==> config.mk <==
export PLATFORM = ihp-sg13g2
export DESIGN_NAME = design_46
export DESIGN_NICKNAME = d
export VERILOG_FILES = /design/src/rtl/design_46.sv
export SDC_FILE = /design/constraint.sdc
export NUM_CORES = 1
export LEC_CHECK = 0
export BUFFER_PORTS_ARGS = -buffer_cell sg13g2_buf_2
export CORE_AREA = 35 35 98 101
export DETAILED_ROUTE_END_ITERATION = 8
export DIE_AREA = 0 0 133 136
export HOLD_SLACK_MARGIN = 0.1
export PLACE_DENSITY = 0.71
export SYNTH_ARGS = -nofsm -noshare
export SYNTH_HDL_FRONTEND = slang
export SYNTH_SLANG_ARGS = --single-unit
export TNS_END_PERCENT = 1
==> constraint.sdc <==
create_clock -name clk -period 1.3 [get_ports clk]
set_input_delay 0.195 -clock clk [delete_from_list [all_inputs] [get_ports clk]]
set_output_delay 0.195 -clock clk [all_outputs]
set_load 0.02 [all_outputs]
==> src/rtl/design_46.sv <==
// design_46: registered W-bit unsigned adder with a one-cycle valid strobe.
// Operands are captured on every rising clk edge where start is high, and the
// wrapped sum (carry-out discarded) appears on y in the following cycle with
// valid asserted for exactly that cycle.
//
// Build option:
//   DESIGN_46_Y_CLEAR_EN - when defined, y is cleared to zero on every edge
//                          where start is low, so y is nonzero only while
//                          valid is high. When undefined, y holds its last sum.
//   valid timing and the y value during valid cycles are the same either way.
module design_46 #(
    parameter int W = 10
) (
    input  logic         clk,
    input  logic         rst_n,
    input  logic         start,
    input  logic [W-1:0] a,
    input  logic [W-1:0] b,
    output logic [W-1:0] y,
    output logic         valid
);

    // Sum is taken at W bits so the carry-out falls away and the result wraps.
    logic [W-1:0] sum;
    logic [W-1:0] y_d;
    logic [W-1:0] y_q;
    logic         valid_d;
    logic         valid_q;

    assign sum = a + b;

    // Next-state selection for the result and strobe registers.
    always_comb begin
        // NOTE: every always_comb output gets a default first so no path
        // leaves it unassigned, which would otherwise infer a latch.
        y_d     = y_q;
        valid_d = start;
        if (start) begin
            y_d = sum;
        end else begin
`ifdef DESIGN_46_Y_CLEAR_EN
            y_d = '0;
`else
            y_d = y_q;
`endif
        end
    end

    // Result and strobe registers with asynchronous active-low reset.
    always_ff @(posedge clk or negedge rst_n) begin
        // NOTE: sequential state uses non-blocking assignments so every flop
        // samples the pre-edge values, independent of statement order. The
        // async reset also drops a pending valid, since valid_q is the only
        // place that pending strobe lives.
        if (!rst_n) begin
            y_q     <= '0;
            valid_q <= 1'b0;
        end else begin
            y_q     <= y_d;
            valid_q <= valid_d;
        end
    end

    // Outputs come straight from flops: no combinational input-to-output path.
    assign y     = y_q;
    assign valid = valid_q;

endmodule

==> summary.md, run 1 <==
| Metric | Value |
|---|---|
| Largest cells by area after synthesis | dfrbpq_1, xnor2_1, mux2_1 |
| Most frequent cells in the layout | buf_2, xnor2_1, dfrbpq_1 |
| Tcrit/Tclk final | 84.0% |
| Setup Buffers After CTS | 0 |
| Drt drc | 0 |
| Total Neg Setup Slack | 0 ns |
| Layout Cells excl Fill | 134 |
| Fmax | 0.916 GHz |
| Clock Latency Late Sink | 0.16 ns |
| Area occupied by multi-input gates | 945 um^2 |
| Final Critical Period | 1.09 ns |
| Final Setup Violations | 0 |
| Status | completed |
| Tot Pwr | 0.953 mW |
| Max-fanout violation count | 0 |
| Hold Crit Class | input port to flip-flop |
| Num Clock Sinks | 11 |
| Resized cells post-CTS | 0 |
| Number of vias per cell | 5.76 |
| Syn nets | 118 |
| Commonest non-fill, non-tap cell in the layout | buf_2 |
| Critical-path cell list | buf_2 -> a21o_1 -> a221oi_1 -> a21oi_1 -> nand4_1 -> nand4_1 -> xnor2_1 -> mux2_1 |
| Seq cells post-synth | 11 |
| Buffers from clock root to sink, at most | 2 |
| WS Path Type | input port to flip-flop |
| Hold path start | start |
| CP top delay family | compound AO/OA/AOI/OAI gates |
| DRT Wirelength | 3560 um |
| Post-Synthesis Cell Area | 1500 um^2 |
| FILL cells | 235 |
| Final hold viol count | 0 |
| Post-DP HPWL | 3130 um |
| CP dominant cell by count | nand4_1 |
| Vias in the first global route | 768 |
| Register Area | 539 um^2 |
| I/O pin cnt | 34 |
| Synth area leader | dfrbpq_1 |
| Post-Synthesis Mean Instance Area | 15.8 um^2 |
| Worst path slowest cell | a221oi_1 |
| MaxCap Viol Count | 0 |
| Worst path required time | 1.35 ns |
| First-pass GRT wire length | 5100 um |
| Die Ht | 136 um |
| DRT iter0 DRCs | 30 |
| Core Rows | 16 |
| Max-slew violation count | 0 |
| Total CTS buffers | 3 |
| Initial Util | 39.4% |
| Tapcells | 0 |
| GP Congestion | 0.520 |
| Sequential fraction of the synthesis area | 36.0% |
| Largest net degree at the start of global routing | 9 |
| Reg2Reg Setup Slack | 0.85 ns |
| PwrDens | 517 nW/um^2 |
| Share of the synthesized area in the top cell type | 36.0% |
| Antenna violations before repair | 0 |
| Routed via count | 772 |
| # nets final | 158 |
| H-tree levels | 1 |
| Buffers & Inverters on Critical Path | 1 |
| Actual slew at the worst max-slew pin | 0.236 ns |
| Inst Count DP | 130 |
| Leak | 130 nW |
| GRT Util Overall | 2.57% |
| Hold Buf Count CTS | 0 |
| Max Clock Skew | 0 ns |
| Detail Route Antenna Nets | 0 |
| RSZ-0062 raised after global routing | false |
| CP peak stage delay | 0.16 ns |
| Syn Inst Count | 95 |
| PortBufs | 33 |
| ANT cells | 0 |
| CTS tree | done |
| Crit path DAT | 1.14 ns |
| CP max FO | 7 |
| Worst flop-to-flop path startpoint | y[6] |
| Synth cell types | 24 |
| VDD IR max | 903 uV |
| CP Capture Type | flip-flop |
| CTS clk-pin slew, worst paths | 0.06 ns |
| Critical path launch point | b[2] |
| Share of cells above drive strength 1 | 29.1% |
| 1st-pass router iterations | 4 |
| Wire per inst | 26.5 um |
| Core Box Area | 3800 um^2 |
| Die area | 18100 um^2 |
| CP startpoint kind | input port |
| Die width | 133 um |
| Pre-CTS setup slack | 0.0543 ns |
| Root buf cell | buf_2 |
| Max-slew headroom | 90.6% |
| Synthesis warning total | 1 |
| P&R area growth vs syn | 23.2% |
| Final worst slack | 0.209 ns |
| Grt total ovfl | 0 |
through the flow:
stage | instance area, um^2 | util [%] | hold WS (ns)
detailed placement | 1810 | 47.6 | 0.286
CTS | 1840 | 48.5 | 0.163
floorplan | 1500 | - | 0.227
global placement | 1810 | 47.6 | 0.286
finish | 1840 | 48.5 | 0.158
global route | 1840 | 48.5 | 0.155
flip-flops by register name, summed over array words and instances, names as in the netlist:
| signal | count |
|---|---|
| valid | 1 |
| y | 10 |
worst paths after layout:
path / end / cells past startpoint
hold reg to reg: y[8] / 2
min in group asynchronous: y[3] / 1
max in group asynchronous: y[2] / 2
setup reg to reg: y[6] / 2
hold / removal: valid / 1
setup / recovery: y[9] / 8
synth_stat cells, drive strengths merged:
cell type / n
a21o: 4
a21oi: 9
a221oi: 3
a22oi: 3
and2: 3
and3: 3
buf: 1
dfrbpq: 11
inv: 1
mux2: 7
nand2: 4
nand2b: 2
nand3: 1
nand3b: 1
nand4: 3
nor2: 10
nor3: 2
o21ai: 5
or2: 4
xnor2: 15
xor2: 3
where the power goes:
part           switching (mW)  internal (mW)  total [mW]
logic                   0.147          0.135       0.282
registers              0.0208          0.535       0.556
clock network          0.0675         0.0484       0.116
total                   0.235          0.718       0.953
final cells by class:
cell class / count / share of cell area, %
timing repair buffer: 36 / 17.4
sequential: 11 / 29.2
inverter: 1 / 0.295
multi-input combinational: 82 / 51.3
clock buffer: 3 / 1.48
clock inverter: 1 / 0.295
logic make-up (layout without fill, tap and decap cells):
family | after synthesis | after routing | synth area share (%)
and+or+nand+nor | 33 | 33 | 19.9
AOI/OAI and AO/OA | 24 | 24 | 17.3
xor gates and xnor gates | 18 | 18 | 17.5
DFF | 11 | 11 | 36.0
muxes | 7 | 7 | 8.49
buffers and inverters | 2 | 41 | 0.849
worst reg2reg max path, delay by kind of cell (launching register included):
family,cells,stage delay [ns]
AND/OR/NAND/NOR,1,0.04
flip-flops,1,0.20
AO/OA/AOI/OAI,1,0.08
routing by layer:
layer   global-route usage [%]  routed length (um)  part of all wire, %  up-vias
Metal5                       0                   0                    0        -
Metal1                       -                   -                    -      425
Metal3                    4.08                1550                   44        4
Metal2                    6.49                1980                   56      343
Metal4                       0                  22                 0.62        0
No activity file was read; power rests on OpenSTA's default activity.
==> run 2, diff against run 1 <==
--- a/config.mk
+++ b/config.mk
@@ -10,7 +10,7 @@
 export DETAILED_ROUTE_END_ITERATION = 8
 export DIE_AREA = 0 0 133 136
 export HOLD_SLACK_MARGIN = 0.1
-export PLACE_DENSITY = 0.71
+export PLACE_DENSITY = 0.74
 export SYNTH_ARGS = -nofsm -noshare
 export SYNTH_HDL_FRONTEND = slang
 export SYNTH_SLANG_ARGS = --single-unit
==> constraint.sdc (replaced) <==
create_clock -name clk -period 0.91 [get_ports clk]
set_input_delay 0.1365 -clock clk [delete_from_list [all_inputs] [get_ports clk]]
set_output_delay 0.1365 -clock clk [all_outputs]
set_load 0.02 [all_outputs]
==> summary.md, run 2 (synthesis results as in run 1) <==
| Metric | Value |
|---|---|
| Vias in the first global route | 933 |
| FILL cells | 233 |
| DRT Wirelength | 3970 um |
| CTS tree | done |
| Max-fanout violation count | 0 |
| RSZ-0062 raised after global routing | true |
| PortBufs | 33 |
| Antenna violations before repair | 0 |
| Tcrit/Tclk final | 104% |
| Clock Latency Late Sink | 0.16 ns |
| Core Box Area | 3800 um^2 |
| Hold Crit Class | input port to flip-flop |
| Actual slew at the worst max-slew pin | 0.190 ns |
| Number of vias per cell | 5.30 |
| H-tree levels | 1 |
| I/O pin cnt | 34 |
| Final hold viol count | 0 |
| DRT iter0 DRCs | 61 |
| Most frequent cells in the layout | buf_2, buf_1, xnor2_1 |
| CP startpoint kind | input port |
| CP Capture Type | flip-flop |
| CP max FO | 6 |
| CTS clk-pin slew, worst paths | 0.06 ns |
| P&R area growth vs syn | 48.1% |
| WS Path Type | input port to flip-flop |
| VDD IR max | 1700 uV |
| Routed via count | 895 |
| Final worst slack | -0.0366 ns |
| Total CTS buffers | 3 |
| WL Metal4 | 74 um |
| GRT Util Overall | 2.87% |
| Failing checks | setup timing |
| Die width | 133 um |
| Die Ht | 136 um |
| Core Rows | 16 |
| Wire per inst | 23.5 um |
| Crit path DAT | 1.00 ns |
| Buffers from clock root to sink, at most | 2 |
| Core Util, Final | 58.3% |
| # nets final | 193 |
| 1st-pass router iterations | 4 |
| Leak | 110 nW |
| Post-DP HPWL | 3450 um |
| Tapcells | 0 |
| Max-slew violation count | 0 |
| GP Congestion | 0.502 |
| DRT Metal2 WL | 2240 um |
| Largest net degree at the start of global routing | 9 |
| Final Critical Period | 0.947 ns |
| Die area | 18100 um^2 |
| Worst path required time | 0.96 ns |
| Setup Buffers After CTS | 0 |
| Root buf cell | buf_2 |
| Detail Route Antenna Nets | 0 |
| Share of cells above drive strength 1 | 26.0% |
| ANT cells | 0 |
| First-pass GRT wire length | 5760 um |
| PwrDens | 641 nW/um^2 |
| Max reg flops | 10 |
| Max Clock Skew | 0 ns |
| Final Setup Violations | 4 |
| Drt drc | 0 |
| Grt total ovfl | 0 |
| Fmax | 1.06 GHz |
| Metal3 wire len | 1660 um |
| Status | finished with violations |
| Initial Util | 39.4% |
| Max-slew headroom | 92.4% |
| Num Clock Sinks | 11 |
| MaxCap Viol Count | 0 |
| Tightest hold margin | 0.124 ns |
## run 2: metal layers
layer	vias to the layer above	global-route usage [%]	share of wire [%]
Metal5	-	0	0
Metal4	0	0	1.9
Metal3	16	4.46	42
Metal2	380	7.38	56
Metal1	499	-	-
## run 2: through the flow
step / power (mW) / std cells / worst slack, ns / setup TNS [ns] / instance area [um^2]
final: 1.42 / 169 / -0.0366 / -0.0785 / 2220
after detailed placement: 1.26 / 165 / -0.202 / -0.977 / 2070
after floorplan: 1.03 / 95 / -0.0479 / -0.126 / 1500
after global routing: 1.50 / 169 / -0.0972 / -0.363 / 2220
after global placement: 1.24 / 165 / -0.176 / -0.782 / 2070
after CTS: 1.41 / 169 / -0.0275 / -0.0731 / 2110
## run 2: critical path, stage by stage
cell and delay [ns]:
buf_2 0.08, a21o_1 0.13, a221oi_1 0.17, a21oi_2 0.07, nand4_1 0.06, nand4_1 0.12
xnor2_1 0.12, mux2_1 0.11
## run 2: power by group
part | internal [mW] | switching, mW
clock | 0.0689 | 0.0907
combinational | 0.240 | 0.225
sequential | 0.765 | 0.0326
total | 1.07 | 0.349
## run 2: final cells by class
type / instances / area, um^2 / share of cell area (%)
clock inverter: 1 / 5.44 / 0.245
multi-input combinational: 82 / 958 / 43.2
inverter: 1 / 5.44 / 0.245
sequential: 11 / 539 / 24.3
clock buffer: 3 / 27.2 / 1.23
timing repair buffer: 71 / 682 / 30.8
## run 2: what timing repair did
| item | in CTS | in global routing |
|---|---|---|
| gates resized for setup | 1 | 7 |
| hold buffers | 0 | 0 |
| cloned | 0 | 0 |
| pin swaps | 1 | 8 |
| setup endpoints to repair | 4 | 5 |
## run 2: worst paths after layout
check | startpoint | endpoint | slack [ns] | depth (start not counted)
worst max-delay path | b[2] | y[9] | -0.04 | 8
worst min-delay path | start | valid | 0.12 | 1
worst max register to register | y[6] | y[6] | 0.48 | 2
worst min register to register | y[0] | y[0] | 0.31 | 2
max in group asynchronous | rst_n | valid | 0.56 | 2
min in group asynchronous | rst_n | y[3] | 0.17 | 1
==> run 3, diff against run 2 <==
--- a/config.mk
+++ b/config.mk
@@ -5,12 +5,12 @@
 export SDC_FILE = /design/constraint.sdc
 export NUM_CORES = 1
 export LEC_CHECK = 0
-export BUFFER_PORTS_ARGS = -buffer_cell sg13g2_buf_2
+export BUFFER_PORTS_ARGS = -buffer_cell sg13g2_buf_4
 export CORE_AREA = 35 35 98 101
 export DETAILED_ROUTE_END_ITERATION = 8
 export DIE_AREA = 0 0 133 136
 export HOLD_SLACK_MARGIN = 0.1
-export PLACE_DENSITY = 0.74
+export PLACE_DENSITY = 0.66
 export SYNTH_ARGS = -nofsm -noshare
 export SYNTH_HDL_FRONTEND = slang
 export SYNTH_SLANG_ARGS = --single-unit
==> summary.md, run 3 (synthesis results as in run 1) <==
| Metric | Value |
|---|---|
| MaxCap Viol Count | 0 |
| Int Pwr | 1.14 mW |
| Worst path slowest cell | and3_2 |
| Core Box Area | 3800 um^2 |
| CP max FO | 3 |
| I/O pin cnt | 34 |
| CP dominant cell by count | a22oi_1 |
| Hold Crit Class | input port to async pin |
| Die area | 18100 um^2 |
| Placed Instance Area | 2180 um^2 |
| CP top delay family | compound AO/OA/AOI/OAI gates |
| Crit path DAT | 0.96 ns |
| Core Rows | 16 |
| Failing checks | setup timing |
| P&R area growth vs syn | 59.6% |
| Critical path launch point | b[0] |
| Share of cells above drive strength 1 | 28.0% |
| Leak | 109 nW |
| Power share of the sequential group | 53.7% |
| Tapcells | 0 |
| ANT cells | 0 |
| WL Metal4 | 36 um |
| Critical-path cell list | buf_16 -> a22oi_1 -> or2_1 -> a22oi_1 -> and3_2 -> a21oi_2 -> xnor2_1 -> a21oi_1 |
| Drt drc | 0 |
| FILL cells | 200 |
| Post-DP HPWL | 3420 um |
| Final worst slack | -0.0119 ns |
| 1st-pass router iterations | 4 |
| Switching share of total power | 23.5% |
| Buffers & Inverters on Critical Path | 1 |
| Die Ht | 136 um |
| Clock power frac | 10.7% |
| Wire per inst | 24.3 um |
| CTS clk-pin slew, worst paths | 0.06 ns |
| Initial Util | 39.4% |
| Worst path required time | 0.95 ns |
| GP Congestion | 0.526 |
| Actual slew at the worst max-slew pin | 0.191 ns |
| Non-Filler Cell Area, Final | 2390 um^2 |
| First-pass GRT wire length | 5640 um |
| Max reg flops | 10 |
| Sw Pwr | 0.349 mW |
| Num Clock Sinks | 11 |
| Largest net degree at the start of global routing | 9 |
| Tcrit/Tclk final | 101% |
| CP Capture Type | flip-flop |
| Vias in the first global route | 901 |
| DRT iter0 DRCs | 22 |
| Routed via count | 864 |
| Reg2Reg Setup Slack | 0.46 ns |
| Final hold viol count | 0 |
| # nets final | 185 |
| Max Clock Skew | 0 ns |
| Max-fanout violation count | 0 |
| DRT Wirelength | 3910 um |
| VDD IR max | 1220 uV |
| Total CTS buffers | 3 |
| Max-slew violation count | 0 |
| Worst flop-to-flop path startpoint | y[2] |
| Fmax | 1.08 GHz |
| CTS tree | done |
| Number of vias per cell | 5.37 |
| CP startpoint kind | input port |
| PortBufs | 33 |
| Buffers from clock root to sink, at most | 2 |
| Gate power share | 35.6% |
| Tot Pwr | 1.49 mW |
| Max-slew headroom | 92.4% |
| DRT Metal2 WL | 2180 um |
| Most frequent cells in the layout | buf_4, buf_1, xnor2_1 |
| Antenna violations before repair | 0 |
| Final Setup Violations | 2 |
| Commonest non-fill, non-tap cell in the layout | buf_4 |
| Metal3 wire len | 1690 um |
| WS Path Type | input port to flip-flop |
| Die width | 133 um |
| CP peak stage delay | 0.20 ns |
| Root buf cell | buf_2 |
| RSZ-0062 raised after global routing | true |
| Grt total ovfl | 0 |
| PwrDens | 623 nW/um^2 |
| Final Critical Period | 0.922 ns |
| Tightest hold margin | 0.159 ns |
| H-tree levels | 1 |
| Status | finished with violations |
| GRT Util Overall | 2.87% |
| Clock Latency Late Sink | 0.16 ns |
| Detail Route Antenna Nets | 0 |
## run 3: cell count changes in the layout (fill, tap and decap cells not counted), sizes merged
cell,change
buf,-9
dlygate4sd3,+1
## run 3: per-layer routing
layer   share of wire, %  up-vias  global-route usage (%)
Metal2                56      378                    7.18
Metal1                 -      478                       -
Metal5                 0        -                       0
Metal3                43        8                    4.59
Metal4              0.92        0                       0
## run 3: path summary, 6_finish.rpt
path / endpoint / cells after the start
setup / recovery: y[8] / 8
hold / removal: y[1] / 1
setup reg to reg: y[2] / 1
hold reg to reg: y[8] / 2
max in group asynchronous: y[2] / 2
min in group clk: y[0] / 2
## run 3: power by group through the flow
| stage | sequential, mW | combinational (mW) | clock (mW) |
|---|---|---|---|
| floorplan | 0.857 | 0.178 | 0 |
| global placement | 0.808 | 0.498 | 0 |
| detailed placement | 0.810 | 0.506 | 0 |
| CTS | 0.801 | 0.530 | 0.165 |
| global route | 0.806 | 0.575 | 0.180 |
| finish | 0.800 | 0.530 | 0.159 |
## run 3: final cells by class
type	instances	area, um^2	share of cell area [%]
multi-input combinational	82	958	40.1
timing repair buffer	63	855	35.8
sequential	11	539	22.6
clock buffer	3	27.2	1.14
clock inverter	1	5.44	0.228
inverter	1	5.44	0.228
## run 3: repair_timing
item	CTS	global route
resized for setup	9	3
hold endpoints to repair	1	0
setup endpoints to repair	5	5
hold buffers	1	0
pin swaps	10	10
setup buffers	0	1
## run 3: stage by stage
| step | TNS [ns] | utilization, % | std cells | worst slack, ns |
|---|---|---|---|---|
| 6_report | -0.0202 | 62.8 | 161 | -0.0119 |
| 5_1_grt | -0.225 | 62.8 | 161 | -0.0604 |
| 4_1_cts | -0.0463 | 61.3 | 160 | -0.0201 |
| 3_5_place_dp | -0.955 | 57.3 | 155 | -0.202 |
| 3_3_place_gp | -0.867 | 57.3 | 155 | -0.214 |
| 2_1_floorplan | -0.126 | - | 95 | -0.0479 |
